`config.mk`:
```
export PLATFORM = asap7
export DESIGN_NAME = core_switch_arbiter
export DESIGN_NICKNAME = d
export VERILOG_FILES = /design/src/rtl/core_switch_pkg.sv /design/src/rtl/heartbeat_filter.sv /design/src/rtl/core_switch_arbiter.sv
export SDC_FILE = /design/constraint.sdc
export NUM_CORES = 1
export LEC_CHECK = 0
export ABC_AREA = 1
export BUFFER_PORTS_ARGS = -buffer_cell BUFx2_ASAP7_75t_R
export CAP_MARGIN = 40
export CORE_MARGIN = 1.5
export CORE_UTILIZATION = 66
export CORNER = WC
export CTS_BUF_LIST = BUFx4_ASAP7_75t_R BUFx8_ASAP7_75t_R
export DETAILED_ROUTE_END_ITERATION = 8
export PLACE_DENSITY = 0.95
export SETUP_SLACK_MARGIN = 20.0
export SLEW_MARGIN = 20
export SYNTH_ARGS = -nofsm -noshare
export SYNTH_HDL_FRONTEND = slang
export SYNTH_SLANG_ARGS = --single-unit
```
`constraint.sdc`:
```
# times in ps, capacitances in fF
create_clock -name clk -period 1040 [get_ports clk]
set_input_delay 104 -clock clk [delete_from_list [all_inputs] [get_ports clk]]
set_output_delay 104 -clock clk [all_outputs]
set_load 1 [all_outputs]
```
`src/rtl/core_switch_pkg.sv`:
```
// Shared types and defaults for the redundant-core switch arbiter.
package core_switch_pkg;

  localparam int unsigned DEF_PERIOD         = 50000;
  localparam int unsigned DEF_DETECT_PERIODS = 3;
  localparam int unsigned DEF_GUARD_CYCLES   = 16;
  localparam int unsigned SWITCH_CNT_W       = 8;

  typedef enum logic [2:0] {
    CS_INIT,
    CS_OWN_A,
    CS_GUARD_TO_B,
    CS_OWN_B,
    CS_GUARD_TO_A
  } cs_state_t;

  // Counter width able to hold 0..n-1, never narrower than one bit.
  function automatic int unsigned cnt_width(input int unsigned n);
    return (n > 1) ? $clog2(n) : 1;
  endfunction

endpackage

```
`src/rtl/heartbeat_filter.sv`:
```
// Debounces one heartbeat health flag: the output follows the input only after
// the input has disagreed with it for WINDOW consecutive clocks.
module heartbeat_filter
  import core_switch_pkg::*;
#(
  parameter int unsigned WINDOW   = DEF_DETECT_PERIODS * DEF_PERIOD,
  parameter bit          INIT_VAL = 1'b1
) (
  input  logic clk,
  input  logic rst_n,
  input  logic raw,
  output logic filt
);

  localparam int unsigned      CW   = cnt_width(WINDOW);
  localparam logic [CW-1:0]    LAST = CW'(WINDOW - 1);

  logic [CW-1:0] cnt_q;
  logic          filt_q;

  // NOTE: sequential state uses non-blocking assignments only, so every
  // register samples the values from before the edge regardless of order.
  always_ff @(posedge clk) begin
    if (!rst_n) begin
      cnt_q  <= '0;
      filt_q <= INIT_VAL;
    end else if (raw == filt_q) begin
      cnt_q <= '0;
    end else if (cnt_q == LAST) begin
      filt_q <= raw;
      cnt_q  <= '0;
    end else begin
      cnt_q <= cnt_q + 1'b1;
    end
  end

  assign filt = filt_q;

endmodule

```
`src/rtl/core_switch_arbiter.sv`:
```
// Chooses which redundant core owns the shared I/O, with break-before-make
// guard intervals. Define CORE_SWITCH_REVERT_EN for revertive (back-to-A) mode.
module core_switch_arbiter
  import core_switch_pkg::*;
#(
  parameter int unsigned PERIOD         = DEF_PERIOD,
  parameter int unsigned DETECT_PERIODS = DEF_DETECT_PERIODS,
  parameter int unsigned GUARD_CYCLES   = DEF_GUARD_CYCLES
) (
  input  logic                    clk,
  input  logic                    rst_n,
  input  logic                    healthy_a,
  input  logic                    healthy_b,
  input  logic                    force_req,
  input  logic                    force_sel,
  output logic                    sel_a,
  output logic                    sel_b,
  output logic                    switching,
  output logic                    fault,
  output logic [SWITCH_CNT_W-1:0] switch_count
);

  localparam int unsigned   WINDOW     = DETECT_PERIODS * PERIOD;
  localparam int unsigned   GW         = cnt_width(GUARD_CYCLES);
  localparam logic [GW-1:0] GUARD_LAST = GW'(GUARD_CYCLES - 1);

  logic filt_a, filt_b;

  heartbeat_filter #(.WINDOW(WINDOW), .INIT_VAL(1'b1)) u_filt_a (
    .clk  (clk),
    .rst_n(rst_n),
    .raw  (healthy_a),
    .filt (filt_a)
  );

  heartbeat_filter #(.WINDOW(WINDOW), .INIT_VAL(1'b1)) u_filt_b (
    .clk  (clk),
    .rst_n(rst_n),
    .raw  (healthy_b),
    .filt (filt_b)
  );

  cs_state_t               state_q;
  logic [GW-1:0]           guard_q;
  logic [SWITCH_CNT_W-1:0] count_q;
  logic                    sel_a_q, sel_b_q, switching_q, fault_q;
  logic                    force_to_a, force_to_b, go_a, go_b;

`ifdef CORE_SWITCH_REVERT_EN
  logic a_prev_q, rec_q, a_rise;
  assign a_rise = filt_a & ~a_prev_q;

  // Revert only after A has genuinely recovered through the filter, not when
  // B was forced in while A was still healthy.
  always_ff @(posedge clk) begin
    if (!rst_n) begin
      a_prev_q <= 1'b1;
      rec_q    <= 1'b0;
    end else begin
      a_prev_q <= filt_a;
      if (state_q == CS_OWN_A && go_b) rec_q <= 1'b0;
      else if (a_rise)                 rec_q <= 1'b1;
    end
  end
`endif

  // NOTE: every always_comb output is assigned a default first, so no path
  // can leave it unassigned and infer a latch.
  always_comb begin
    force_to_a = force_req & ~force_sel;
    force_to_b = force_req & force_sel;
    go_b       = filt_b & (~filt_a | force_to_b);
    go_a       = filt_a & (~filt_b | force_to_a);
`ifdef CORE_SWITCH_REVERT_EN
    go_a       = go_a | (filt_a & (rec_q | a_rise) & ~force_to_b);
`endif
  end

  // Outputs are decoded from the registered state, so they lag it by a clock.
  always_ff @(posedge clk) begin
    if (!rst_n) begin
      state_q     <= CS_INIT;
      guard_q     <= '0;
      count_q     <= '0;
      sel_a_q     <= 1'b0;
      sel_b_q     <= 1'b0;
      switching_q <= 1'b0;
      fault_q     <= 1'b0;
    end else begin
      sel_a_q     <= (state_q == CS_OWN_A);
      sel_b_q     <= (state_q == CS_OWN_B);
      switching_q <= (state_q == CS_GUARD_TO_A) || (state_q == CS_GUARD_TO_B);
      fault_q     <= ~filt_a & ~filt_b;

      case (state_q)
        CS_INIT: state_q <= (filt_a || !filt_b) ? CS_OWN_A : CS_OWN_B;
        CS_OWN_A: begin
          if (go_b) begin
            state_q <= CS_GUARD_TO_B;
            guard_q <= '0;
          end
        end
        CS_OWN_B: begin
          if (go_a) begin
            state_q <= CS_GUARD_TO_A;
            guard_q <= '0;
          end
        end
        CS_GUARD_TO_A, CS_GUARD_TO_B: begin
          if (guard_q == GUARD_LAST) begin
            state_q <= (state_q == CS_GUARD_TO_B) ? CS_OWN_B : CS_OWN_A;
            guard_q <= '0;
            if (count_q != '1) count_q <= count_q + 1'b1;
          end else begin
            guard_q <= guard_q + 1'b1;
          end
        end
        default: state_q <= CS_INIT;
      endcase
    end
  end

  assign sel_a        = sel_a_q;
  assign sel_b        = sel_b_q;
  assign switching    = switching_q;
  assign fault        = fault_q;
  assign switch_count = count_q;

endmodule
```
==> results of run 1 <==
critical path, stage by stage, from the launching register on:
cell and delay (ps):
DFFHQNx1_ASAP7_75t_R 118, OAI21x1_ASAP7_75t_R 35, AOI21x1_ASAP7_75t_R 77, NAND2x2_ASAP7_75t_R 58, NOR2x2_ASAP7_75t_R 48, NAND2x1_ASAP7_75t_R 23
AOI21x1_ASAP7_75t_R 20
synthesized netlist by cell type, types with 5 or more instances:
| library cell | number | area, um^2 |
|---|---|---|
| NOR2x1_ASAP7_75t_R | 65 | 5.686 |
| DFFHQNx1_ASAP7_75t_R | 57 | 16.62 |
| INVx1_ASAP7_75t_R | 48 | 2.100 |
| NAND2x1_ASAP7_75t_R | 41 | 3.587 |
| AOI21x1_ASAP7_75t_R | 31 | 3.616 |
| OAI21x1_ASAP7_75t_R | 28 | 3.266 |
| XOR2x2_ASAP7_75t_R | 18 | 2.887 |
| NAND3x1_ASAP7_75t_R | 15 | 2.406 |
| AND2x2_ASAP7_75t_R | 14 | 1.225 |
| AND3x1_ASAP7_75t_R | 11 | 0.9623 |
| XNOR2x2_ASAP7_75t_R | 9 | 1.443 |
| INVx2_ASAP7_75t_R | 7 | 0.4082 |
| NAND2x2_ASAP7_75t_R | 6 | 0.8748 |
| AO21x1_ASAP7_75t_R | 5 | 0.4374 |
cells by family after synthesis:
group           count (synthesis)
compound gates                 72
xor+xnor                       27
simple gates                  164
flops                          57
buf+inv                        61
power by group through the flow:
stage	Clock [W]	Combinational (W)	Sequential, W
after detailed placement	0	0.0000197	0.0000591
after CTS	0.0000379	0.0000198	0.0000571
after global routing	0.0000399	0.0000207	0.0000572
final	0.0000376	0.0000197	0.0000571
after global placement	0	0.0000193	0.0000590
after floorplan	0	0.0000196	0.0000579
cell type report:
type | count | area share
Clock buffer | 11 | 0.02377
Clock inverter | 5 | 0.006557
Inverter | 56 | 0.04836
Multi-Input combinational cell | 263 | 0.5484
Sequential cell | 57 | 0.3115
Tap cell | 62 | 0.03388
Timing Repair Buffer | 19 | 0.02760
flip-flops by register name, summed over array words and instances (netlist names):
signal and cells:
u_filt_a.cnt_q 18, switching 1, state_q 3, u_filt_b.filt 1
guard_q 4, u_filt_a.filt 1, sel_b 1, fault 1
sel_a 1, switch_count 8, u_filt_b.cnt_q 18
per-stage QoR:
step                hold WS, ps  area (um^2)  std cells    util  setup slack [ps]
global route              49.11        53.36        473  0.7425             615.3
global placement          99.11        51.51        455  0.7168             609.8
finish                    53.71        53.36        473  0.7425             634.4
detailed placement        100.3        51.74        457  0.7200             630.3
CTS                       51.99        53.36        473  0.7425             635.5
floorplan                 95.81        49.12        381       -             670.7
path summary, 6_finish.rpt:
path	startpoint	endpoint	depth (start not counted)
setup / recovery	state_q[1]	switch_count[5]	6
hold / removal	rst_n	fault	2
setup reg to reg	state_q[1]	switch_count[5]	6
hold reg to reg	u_filt_b.cnt_q[17]	u_filt_b.cnt_q[17]	2
per-layer routing:
layer / GRT usage / part of all wire
M2: 0.1458 / 0.42
M7: 0 / 0
M3: 0.1343 / 0.50
M4: 0.01704 / 0.049
M5: 0.02517 / 0.027
M6: 0 / 0
==> flow_results.org, run 1 <==
** Status
- The flow ran to the end, and the final reports show no timing, DRC or antenna violations.

** Die
- Die height :: around 12 um
- Number of I/O pins :: 18
- Floorplan core area :: roughly 70 um^2
- Die width :: 11.63 um
- The floorplan has 31 rows.
- For this configuration, the core starts out at a cell density of 0.6835.
- The die covers 135.2 um^2.

** Timing
- In this run the tightest slew margin relative to its limit is 0.5417.
- Fin Clk Skew :: approximately 5.2 ps
- Adding up every negative setup slack in the final design gives 0 ps.
- The max-slew violation count was 0.
- At the pin with the least slew margin, the transition time is 146.7 ps.
- Final setup fails :: 0
- The count of final hold-check violations was 0.
- Of the available clock period, the critical path in the final layout requires 0.3900.
- Setup repair after global routing left no endpoint under its margin.
- Crit path time final :: 405.6 ps
- Maximum clock frequency :: between 2000 and 2500 MHz

** Place
- The count of buffers added on input and output ports is 17.
- Detailed placer's ending HPWL :: between 500 and 600 um
- Final GP Congestion :: ~0.54

** Final layout
- Commonest cells after routing, fill and taps aside :: NOR2x1_ASAP7_75t_R, DFFHQNx1_ASAP7_75t_R, INVx1_ASAP7_75t_R
- Fill cells in the final layout number ~340.
- FF+latch area :: 16.62 um^2
- Area taken by multi-input logic gates :: roughly 29 um^2
- Antenna cell count :: 0
- The net count of the finished layout is between 400 and 500.
- The library cell used most frequently in the layout, excluding fill and tap cells, is NOR2x1_ASAP7_75t_R.
- Signed area change from the synthesized netlist to the final layout :: 8.638%
- Share of post-route cells with drive strength above 1 :: 0.2457

** Synth
- Compound-Gate Fraction of Synth Area :: 0.1739
- Combinational family with the most area after synthesis :: simple AND/OR/NAND/NOR gates
- For this run, asynchronously set or reset flops after synthesis account for 0.
- Summing every instance area after synthesis gives 49.12 um^2.
- Adder and majority cell fraction of the synthesized area :: 0
- Number of storage elements in the synthesis netlist :: 57
- Average cell area after synthesis :: 0.1289 um^2
- For this run, the number of Yosys warnings is 1.
- The number of different library cells used by synthesis comes to 25.
- Of the total synthesized cell area, the portion taken by XOR and XNOR cells is 0.08816.
- After technology mapping, the gate count stands at around 380.
- Portion of the post-synthesis area used by sequential elements :: 0.3384
- When the netlist entered floorplanning its net count stood at 387.
- Share of synthesized cell area in and, or, nand and nor gates :: 0.3336
- Among all flip-flop cells after synthesis, the most frequent one is DFFHQNx1_ASAP7_75t_R.

** Global routing
- The first global-routing pass estimated around 1.2 mm of wire.
- Across every metal layer, demand over resource in global routing totals 0.06633.
- Global route overflow :: 0
- Entering global routing, the biggest net connects 20 pins.
- The via count of the first global-routing pass came to ~2900.

** Min path
- Worst hold path type :: in2reg

** Route
- M3 layer wire length in the routed design :: between 300 and 400 um
- Violation count after the first detailed-route iteration :: 44
- In the final routing, the length of wire on M2 measures approximately 280 um.
- The first detailed-routing pass ran for 2 iterations.
- Routed wire length per instance :: around 1.4 um
- Wires add up to 673 um.
- Across all layers, the routed design uses 2883 vias.
- DRT antenna net count :: 0
- Using the TritonRoute via totals, the vias-per-cell ratio works out to slightly above 6.
- Sum of M4 wire segment lengths after detailed routing :: about 33 um
- In the routed design, unresolved DRC markers number 0.

** Clock tree
- Cts bufs inserted :: 9
- After clock tree synthesis, the clock-pin slew on the worst setup and hold paths is 31 ps.
- Once the clock tree was built, the setup fixing pass inserted 0 buffers.
- The cell sitting at the root of the clock tree is a BUFx4_ASAP7_75t_R.
- Clock tree from TritonCTS :: built
- # H-tree levels :: 3
- Worst-case clock buffer depth :: 2
- The tree built by TritonCTS fans out to 57 sinks.
- Gates resized during post-CTS repair numbered 0.
- Clock latency reported for the late side of the worst-skew pair :: between 80 and 90 ps
- CTS Hold Bufs :: 0

** Power and ir drop
- In this run the power density over the cells is around 2100 nW/um^2.
- Of the total power, the clock network draws 0.329.
- Comb pwr share :: 0.172
- Worst ir drop on vdd :: roughly 740 uV
- Switching power :: between 0.00003 and 0.00004 W
- Leak Pwr :: just over 600 nW
- The internal portion of the total power is between 0.00007 and 0.00008 W.
- Of the total power, the share spent switching nets is 0.2956.
- Relative contribution of sequential cells to total power :: 0.499
- Total power for the finished layout comes to approximately 0.00011 W.

** Flow run
- Across the run, the number of max-cap violations was 0.

** Setup path
- Reg-to-reg setup timing slack :: 634 ps
- STA classifies the critical path endpoint as a flip-flop.
- Worst Path Max Fanout :: 9
- Arrival time of the worst setup path :: ~470 ps
- CP required :: about 1100 ps
- Type of the setup path with the least slack :: reg2reg
- The worst setup path is launched from a flip-flop.
No activity file was read; power rests on OpenSTA's default activity.
==> run 2: changes to the inputs <==
- CORE_UTILIZATION: 66 -> 57
- PLACE_DENSITY: 0.95 -> 0.91
- clock period: 1040 -> 362 ps (I/O delays scaled with it)
==> flow_results.org, run 2 (synthesis results as in run 1) <==
** Status
- The run finished with clean final reports.

** Setup path
- The required time at the worst-slack endpoint came to 429 ps (-675 ps).
- The startpoint identified for the worst register-to-register timing path is state_q[1].
- The critical path arrival is 411 ps (-59 ps).
- Launch point of the critical path :: state_q[1]
- STA classifies the critical path startpoint as a flip-flop.
- STA classifies the critical path endpoint as a flip-flop.
- The highest net fanout along the worst path was 6 (-3).
- The worst setup path is of the reg2reg kind.

** Route
- The M2 wire length is 322 um (+14%).
- The number of nets with antenna violations after routing came to 0 (unchanged).
- Count of unresolved DRC violations after routing :: 0 (unchanged)
- The M4 layer wire length in the routed design is 39 um (+18%).
- The total number of vias is 3252 (+13%).
- Routed wire length per instance :: 1.481 um (+4.1%)
- The iteration count of the initial detailed-routing pass came to 3 (+1).
- Violation count after the first detailed-route iteration :: 55 (+25%)
- Total Routed Length :: 813 um (+21%)
- The via count normalized by instance count came to 5.923 (-2.8%).
- M3 layer wire length in the routed design :: 421 um (+24%)

** Clock tree
- The TritonCTS sink count is 57 (unchanged).
- # H-tree levels :: 3 (unchanged)
- TritonCTS built the clock tree.
- Worst-case clock buffer depth :: 2 (unchanged)
- The root buffer cell chosen for the clock tree is BUFx4_ASAP7_75t_R.
- Clock latency reported for the late side of the worst-skew pair :: 89 ps (about the same)
- The clock-pin slew of the registers on the worst-case setup and hold paths came to 31 ps (about the same).
- The number of buffers inserted during clock tree synthesis came to 9 (unchanged).

** Global routing
- Global-route total usage across every layer :: 0.06783 (+0.001503)
- The maximum number of pins on one net before global-route repair is 12 (-40%).
- The remaining global-route overflow was 0 (unchanged).
- The global-route wire length before repair is 1.357 mm (+13%).
- The via count of the first global-routing pass is 3190 (+12%).

** Timing
- The headroom to the max-slew limit was 0.7240 (+0.1824).
- The maximum clock skew at final layout is 6.101 ps (+0.9207 ps).
- The max-slew violation count was 0 (unchanged).
- The setup TNS is 0 ps (unchanged).
- Crit path time final :: 343.9 ps (-61.67 ps)
- Crit share post-route :: 0.9500 (+0.5600)
- The count of final hold-check violations came to 0 (unchanged).
- Setup repair after global routing could not meet its margin everywhere.
- The maximum clock frequency came to 2908 MHz (+18%).
- The setup violation total in the final timing report was 0 (unchanged).
- The slew at the pin closest to its max-slew limit came to 88.31 ps (-58.35 ps).

** Power and ir drop
- The leakage dissipation was 747.5 nW (+23%).
- Pwr Density :: 5850 nW/um^2 (+170%)
- The overall power of the completed layout was 0.0003521 W (+210%).
- Worst ir drop on vdd :: 2728 uV (+270%)

** Die
- Die width :: 12.28 um (+5.7%)
- Standard-cell rows :: 33 (+6.5%)
- Number of I/O pins :: 18 (unchanged)
- The starting density of the core came to 0.5970 (-0.08648).
- Die height :: 12.28 um (+5.7%)
- Floorplan core area :: 82.27 um^2 (+14%)
- Area enclosed by the die boundary :: 150.9 um^2 (+12%)

** Final layout
- Share of post-route cells with drive strength above 1 :: 0.3975 (+0.1518)
- Most common library cell in the layout ignoring fill and taps :: BUFx2_ASAP7_75t_R
- The top cell types in the final layout, fill and taps aside, are BUFx2_ASAP7_75t_R, NOR2x1_ASAP7_75t_R, DFFHQNx1_ASAP7_75t_R.
- Net count of the finished layout :: 484 (+17%)
- Antenna cell count :: 0 (unchanged)
- Compared with the post-synthesis result, the final layout area differs by 22.53%.

** Place
- Detailed placer's ending HPWL :: 573.1 um (+7.9%)
- The final weighted congestion in routability-driven placement came to 0.5651 (+5.5%).
- The port buffer count is 17 (unchanged).

** Flow run
- The max-capacitance violation count is 0 (unchanged).

** Min path
- The startpoint identified for the worst hold timing path is rst_n.
- Worst hold path type :: in2reg
-- run 2: changes by cell type in the layout (fill, tap and decap cells not counted), moves of 2 or more --
cell	before	now
BUFx6f_ASAP7_75t_R	0	4
NOR2x1_ASAP7_75t_R	65	58
BUFx4f_ASAP7_75t_R	2	0
NAND2x2_ASAP7_75t_R	6	11
NAND2x1_ASAP7_75t_R	41	36
NOR2x2_ASAP7_75t_R	4	11
INVx2_ASAP7_75t_R	9	13
BUFx4_ASAP7_75t_R	9	11
INVx1_ASAP7_75t_R	48	44
BUFx3_ASAP7_75t_R	0	12
BUFx2_ASAP7_75t_R	17	75
-- run 2: final timing paths --
check	end	slack, ps	cells past startpoint
max reg2reg	state_q[2]	18	8
max	state_q[2]	18	8
min reg2reg	u_filt_b.cnt_q[17]	99	2
min	fault	12	3
-- run 2: metal layers --
| layer | part of all wire | track usage |
|---|---|---|
| M7 | 0 | 0 |
| M6 | 0 | 0 |
| M5 | 0.036 | 0.03023 |
| M4 | 0.048 | 0.01455 |
| M3 | 0.52 | 0.1414 |
| M2 | 0.40 | 0.1428 |
-- run 2: through the flow --
stage                     std cells  instance area [um^2]  hold slack [ps]    util  setup WS (ps)
final                           549                 60.19            12.27  0.7315          18.10
after global routing            549                 60.19            9.032  0.7315          10.21
after CTS                       528                 57.88            11.59  0.7035          20.14
after detailed placement        496                 54.84            83.58  0.6665          9.505
after global placement          496                 54.84            83.12  0.6665          16.99
after floorplan                 381                 49.62            39.91       -          7.344
-- run 2: power by group --
| group | leakage (nW) | switching (W) | internal (W) |
|---|---|---|---|
| registers | 146 | 0.00000439 | 0.000157 |
| logic | 574 | 0.0000464 | 0.0000331 |
| clock network | 26.9 | 0.0000524 | 0.0000585 |
| total | 748 | 0.000103 | 0.000248 |
-- run 2: worst max-delay path: stages, from the launching register on --
cell and delay, ps:
DFFHQNx1_ASAP7_75t_R 85, BUFx3_ASAP7_75t_R 37, OAI21x1_ASAP7_75t_R 28, AOI21x1_ASAP7_75t_R 37
BUFx6f_ASAP7_75t_R 41, BUFx3_ASAP7_75t_R 29, OAI21x1_ASAP7_75t_R 17, NAND3x1_ASAP7_75t_R 26
AOI21x1_ASAP7_75t_R 21
-- run 2: cell type report --
type	instances	area [um^2]
Clock buffer	13	1.473
Clock inverter	3	0.1750
Fill cell	346	22.09
Inverter	56	2.654
Multi-Input combinational cell	263	30.24
Sequential cell	57	16.62
Tap cell	66	1.925
Timing Repair Buffer	91	7.100
-- run 2: timing repair --
action,4_1_cts,5_1_grt
endpoints found under the hold margin,7,0
gates cloned,0,1
pin swaps,5,17
endpoints found under the setup margin,30,39
resized for setup,4,20
hold buffers,3,0
setup buffers,13,20
==> run 3: changes to the inputs <==
- CTS_CLUSTER_DIAMETER: not set -> 5
- PLACE_DENSITY: 0.91 -> not set
- PLACE_DENSITY_LB_ADDON: not set -> 0.3
- RECOVER_POWER: not set -> 50
==> flow_results.org, run 3 (synthesis results as in run 1) <==
** Final layout
- Signed area change from the synthesized netlist to the final layout :: 22.05%
- Net count of the finished layout :: 482 (-0.41%)
- Area taken by multi-input logic gates :: 30.44 um^2 (+0.67%)
- Most common library cell in the layout ignoring fill and taps :: BUFx2_ASAP7_75t_R
- The register area was 16.62 um^2 (unchanged).
- The antenna cell count was 0 (unchanged).
- The post-route non-filler standard cell count is 547 (-0.36%).
- Layout filler cell count :: 401 (+16%)
- The share of post-route cells with drive strength above 1 came to 0.3846 (-0.01290).
- Commonest cells after routing, fill and taps aside :: BUFx2_ASAP7_75t_R, NOR2x1_ASAP7_75t_R, DFFHQNx1_ASAP7_75t_R

** Setup path
- CP required :: 443 ps (+13 ps)
- Among all stages on the critical path, the largest delay is contributed by DFFHQNx1_ASAP7_75t_R.
- Max stage delay on crit path :: 93 ps (+8 ps)
- The critical path in this run is classified as reg2reg.
- Walking the worst path, the cells encountered are BUFx2, NOR2x1, AND4x1, NAND2x2, NAND2x2, NOR2x1.
- The highest net fanout along the worst path is 8 (+2).
- Among cell families on the critical path, the largest total delay comes from simple AND/OR/NAND/NOR gates.
- Crit path launch type :: flip-flop
- The critical path arrival came to 425 ps (+14 ps).
- Endpoint type of the worst setup path :: flip-flop
- Reg-to-reg setup timing slack :: 18 ps (about the same)
- Worst Path Buf+Inv :: 1 (-2)

** Timing
- The setup violation total in the final timing report was 0 (unchanged).
- Crit path time final :: 344.3 ps (+0.4286 ps)
- Sum of negative setup slack :: 0 ps (unchanged)
- RSZ-0062 raised after global routing :: yes
- Maximum clock frequency :: 2904 MHz (-0.12%)
- Final hold violations :: 0 (unchanged)
- Fin Clk Skew :: 6.612 ps (+0.5109 ps)
- Slew Limit Fails :: 0 (unchanged)
- Tightest slew margin relative to the limit :: 0.5939 (-0.1301)
- Crit share post-route :: 0.9512 (+0.001184)
- Transition time of the tightest slew-check pin :: 129.9 ps (+41.63 ps)

** Clock tree
- Worst-case clock buffer depth :: 2 (unchanged)
- CTS placed an instance of BUFx4_ASAP7_75t_R at the clock tree root.
- Clock latency reported for the late side of the worst-skew pair :: 90 ps (about the same)
- CTS sink cnt :: 57 (unchanged)
- CTS clk-pin slew, worst paths :: 33 ps (+2 ps)
- TritonCTS built the clock tree.
- # H-tree levels :: 3 (unchanged)
- The number of buffers inserted during clock tree synthesis was 9 (unchanged).

** Power and ir drop
- Overall power consumption :: 0.0003483 W (-1.1%)
- Switching power :: 0.0001073 W (+4.0%)
- The cell internal power dissipation is 0.0002403 W (-3.2%).
- Relative contribution of sequential cells to total power :: 0.462 (+0.005)
- The combinational group share of total power came to 0.233 (+0.005).
- The leakage dissipation is 735.8 nW (-1.6%).
- Share of total power in the clock network :: 0.305 (-0.010)
- Sw frac :: 0.3080 (+0.01496)
- Pwr Density :: 5810 nW/um^2 (-0.70%)
- Worst ir drop on vdd :: 2672 uV (-2.1%)

** Route
- Total Routed Length :: 775 um (-4.7%)
- The number of nets with antenna violations after routing came to 0 (unchanged).
- The starting DRC count in detailed routing was 30 (-45%).
- The total number of vias came to 3246 (-0.18%).
- Via-to-Cell Ratio :: 5.934 (+0.18%)
- Routed wire length per instance :: 1.417 um (-4.3%)
- The count of unresolved DRC violations after routing came to 0 (unchanged).
- The iteration count of the initial detailed-routing pass was 2 (-1).

** Place
- The port buffer count came to 17 (unchanged).
- Detailed placer's ending HPWL :: 586.1 um (+2.3%)
- Final GP Congestion :: 0.5350 (-5.3%)
- The number of placed instances with taps included came to 497 (+0.20%).

** Die
- Standard-cell rows :: 33 (unchanged)
- Die width :: 12.28 um (unchanged)
- Initial Utilization :: 0.5970 (unchanged)
- Area enclosed by the die boundary :: 150.9 um^2 (unchanged)
- Die height :: 12.28 um (unchanged)
- The area of the core was 82.27 um^2 (unchanged).
- The number of placed I/O pins is 18 (unchanged).

** Global routing
- The maximum number of pins on one net before global-route repair is 15 (+3).
- The remaining global-route overflow came to 0 (unchanged).
- The via count of the first global-routing pass came to 3207 (+0.53%).
- Global-route total usage across every layer :: 0.06804 (+0.0002071)
- Global-route wire length before repair :: 1.366 mm (+0.66%)

** Status
- The run finished with clean final reports.

** Min path
- Worst hold path type :: in2reg

** Flow run
- Max-cap violations :: 0 (unchanged)
==> run 3: worst min-delay path: stages <==
cell and delay (ps):
BUFx2_ASAP7_75t_R 23, BUFx2_ASAP7_75t_R 36, OA21x2_ASAP7_75t_R 28
==> run 3: final cells by class <==
| cell class | count | area share |
|---|---|---|
| Clock inverter | 5 | 0.006080 |
| Timing Repair Buffer | 88 | 0.1138 |
| Inverter | 56 | 0.04304 |
| Multi-Input combinational cell | 264 | 0.5078 |
| Tap cell | 66 | 0.03210 |
| Clock buffer | 11 | 0.01994 |
| Sequential cell | 57 | 0.2772 |
==> run 3: per-stage QoR <==
| stage | cell area, um^2 | setup slack (ps) | utilization | hold WS (ps) |
|---|---|---|---|---|
| finish | 59.95 | 17.67 | 0.7287 | 9.601 |
| global route | 59.95 | 7.124 | 0.7287 | 7.245 |
| detailed placement | 54.91 | 7.276 | 0.6674 | 83.61 |
| CTS | 58.15 | 20.59 | 0.7067 | 9.366 |
| global placement | 54.91 | 11.21 | 0.6674 | 83.26 |
| floorplan | 49.62 | 7.344 | - | 39.91 |
==> run 3: path summary, 6_finish.rpt <==
check,startpoint,end,cells after the start
hold / removal,rst_n,switch_count[7],3
hold reg to reg,u_filt_b.cnt_q[17],u_filt_b.cnt_q[17],2
setup / recovery,u_filt_a.cnt_q[5],u_filt_a.cnt_q[10],6
setup reg to reg,u_filt_a.cnt_q[5],u_filt_a.cnt_q[10],6
==> run 3: repair_timing <==
item,4_1_cts,5_1_grt
endpoints found under the setup margin,33,32
gates resized for setup,10,14
setup buffers,14,16
pin swaps,6,27
endpoints found under the hold margin,8,0
cloned,1,0
hold buffers,3,0
==> run 3: power groups by stage <==
stage	Clock (W)	Sequential [W]	Combinational, W
3_3_place_gp	0	0.000167	0.0000645
4_1_cts	0.000107	0.000161	0.0000730
6_report	0.000106	0.000161	0.0000811
5_1_grt	0.000112	0.000161	0.0000856
2_1_floorplan	0	0.000166	0.0000571
3_5_place_dp	0	0.000167	0.0000650
==> run 3: routing by layer <==
metal,wire (um),up-vias,track usage
M3,404,100,0.1424
M1,-,1383,-
M7,0,-,0
M2,303,1739,0.1471
M5,24,0,0.02424
M6,0,0,0
M4,42,24,0.01561
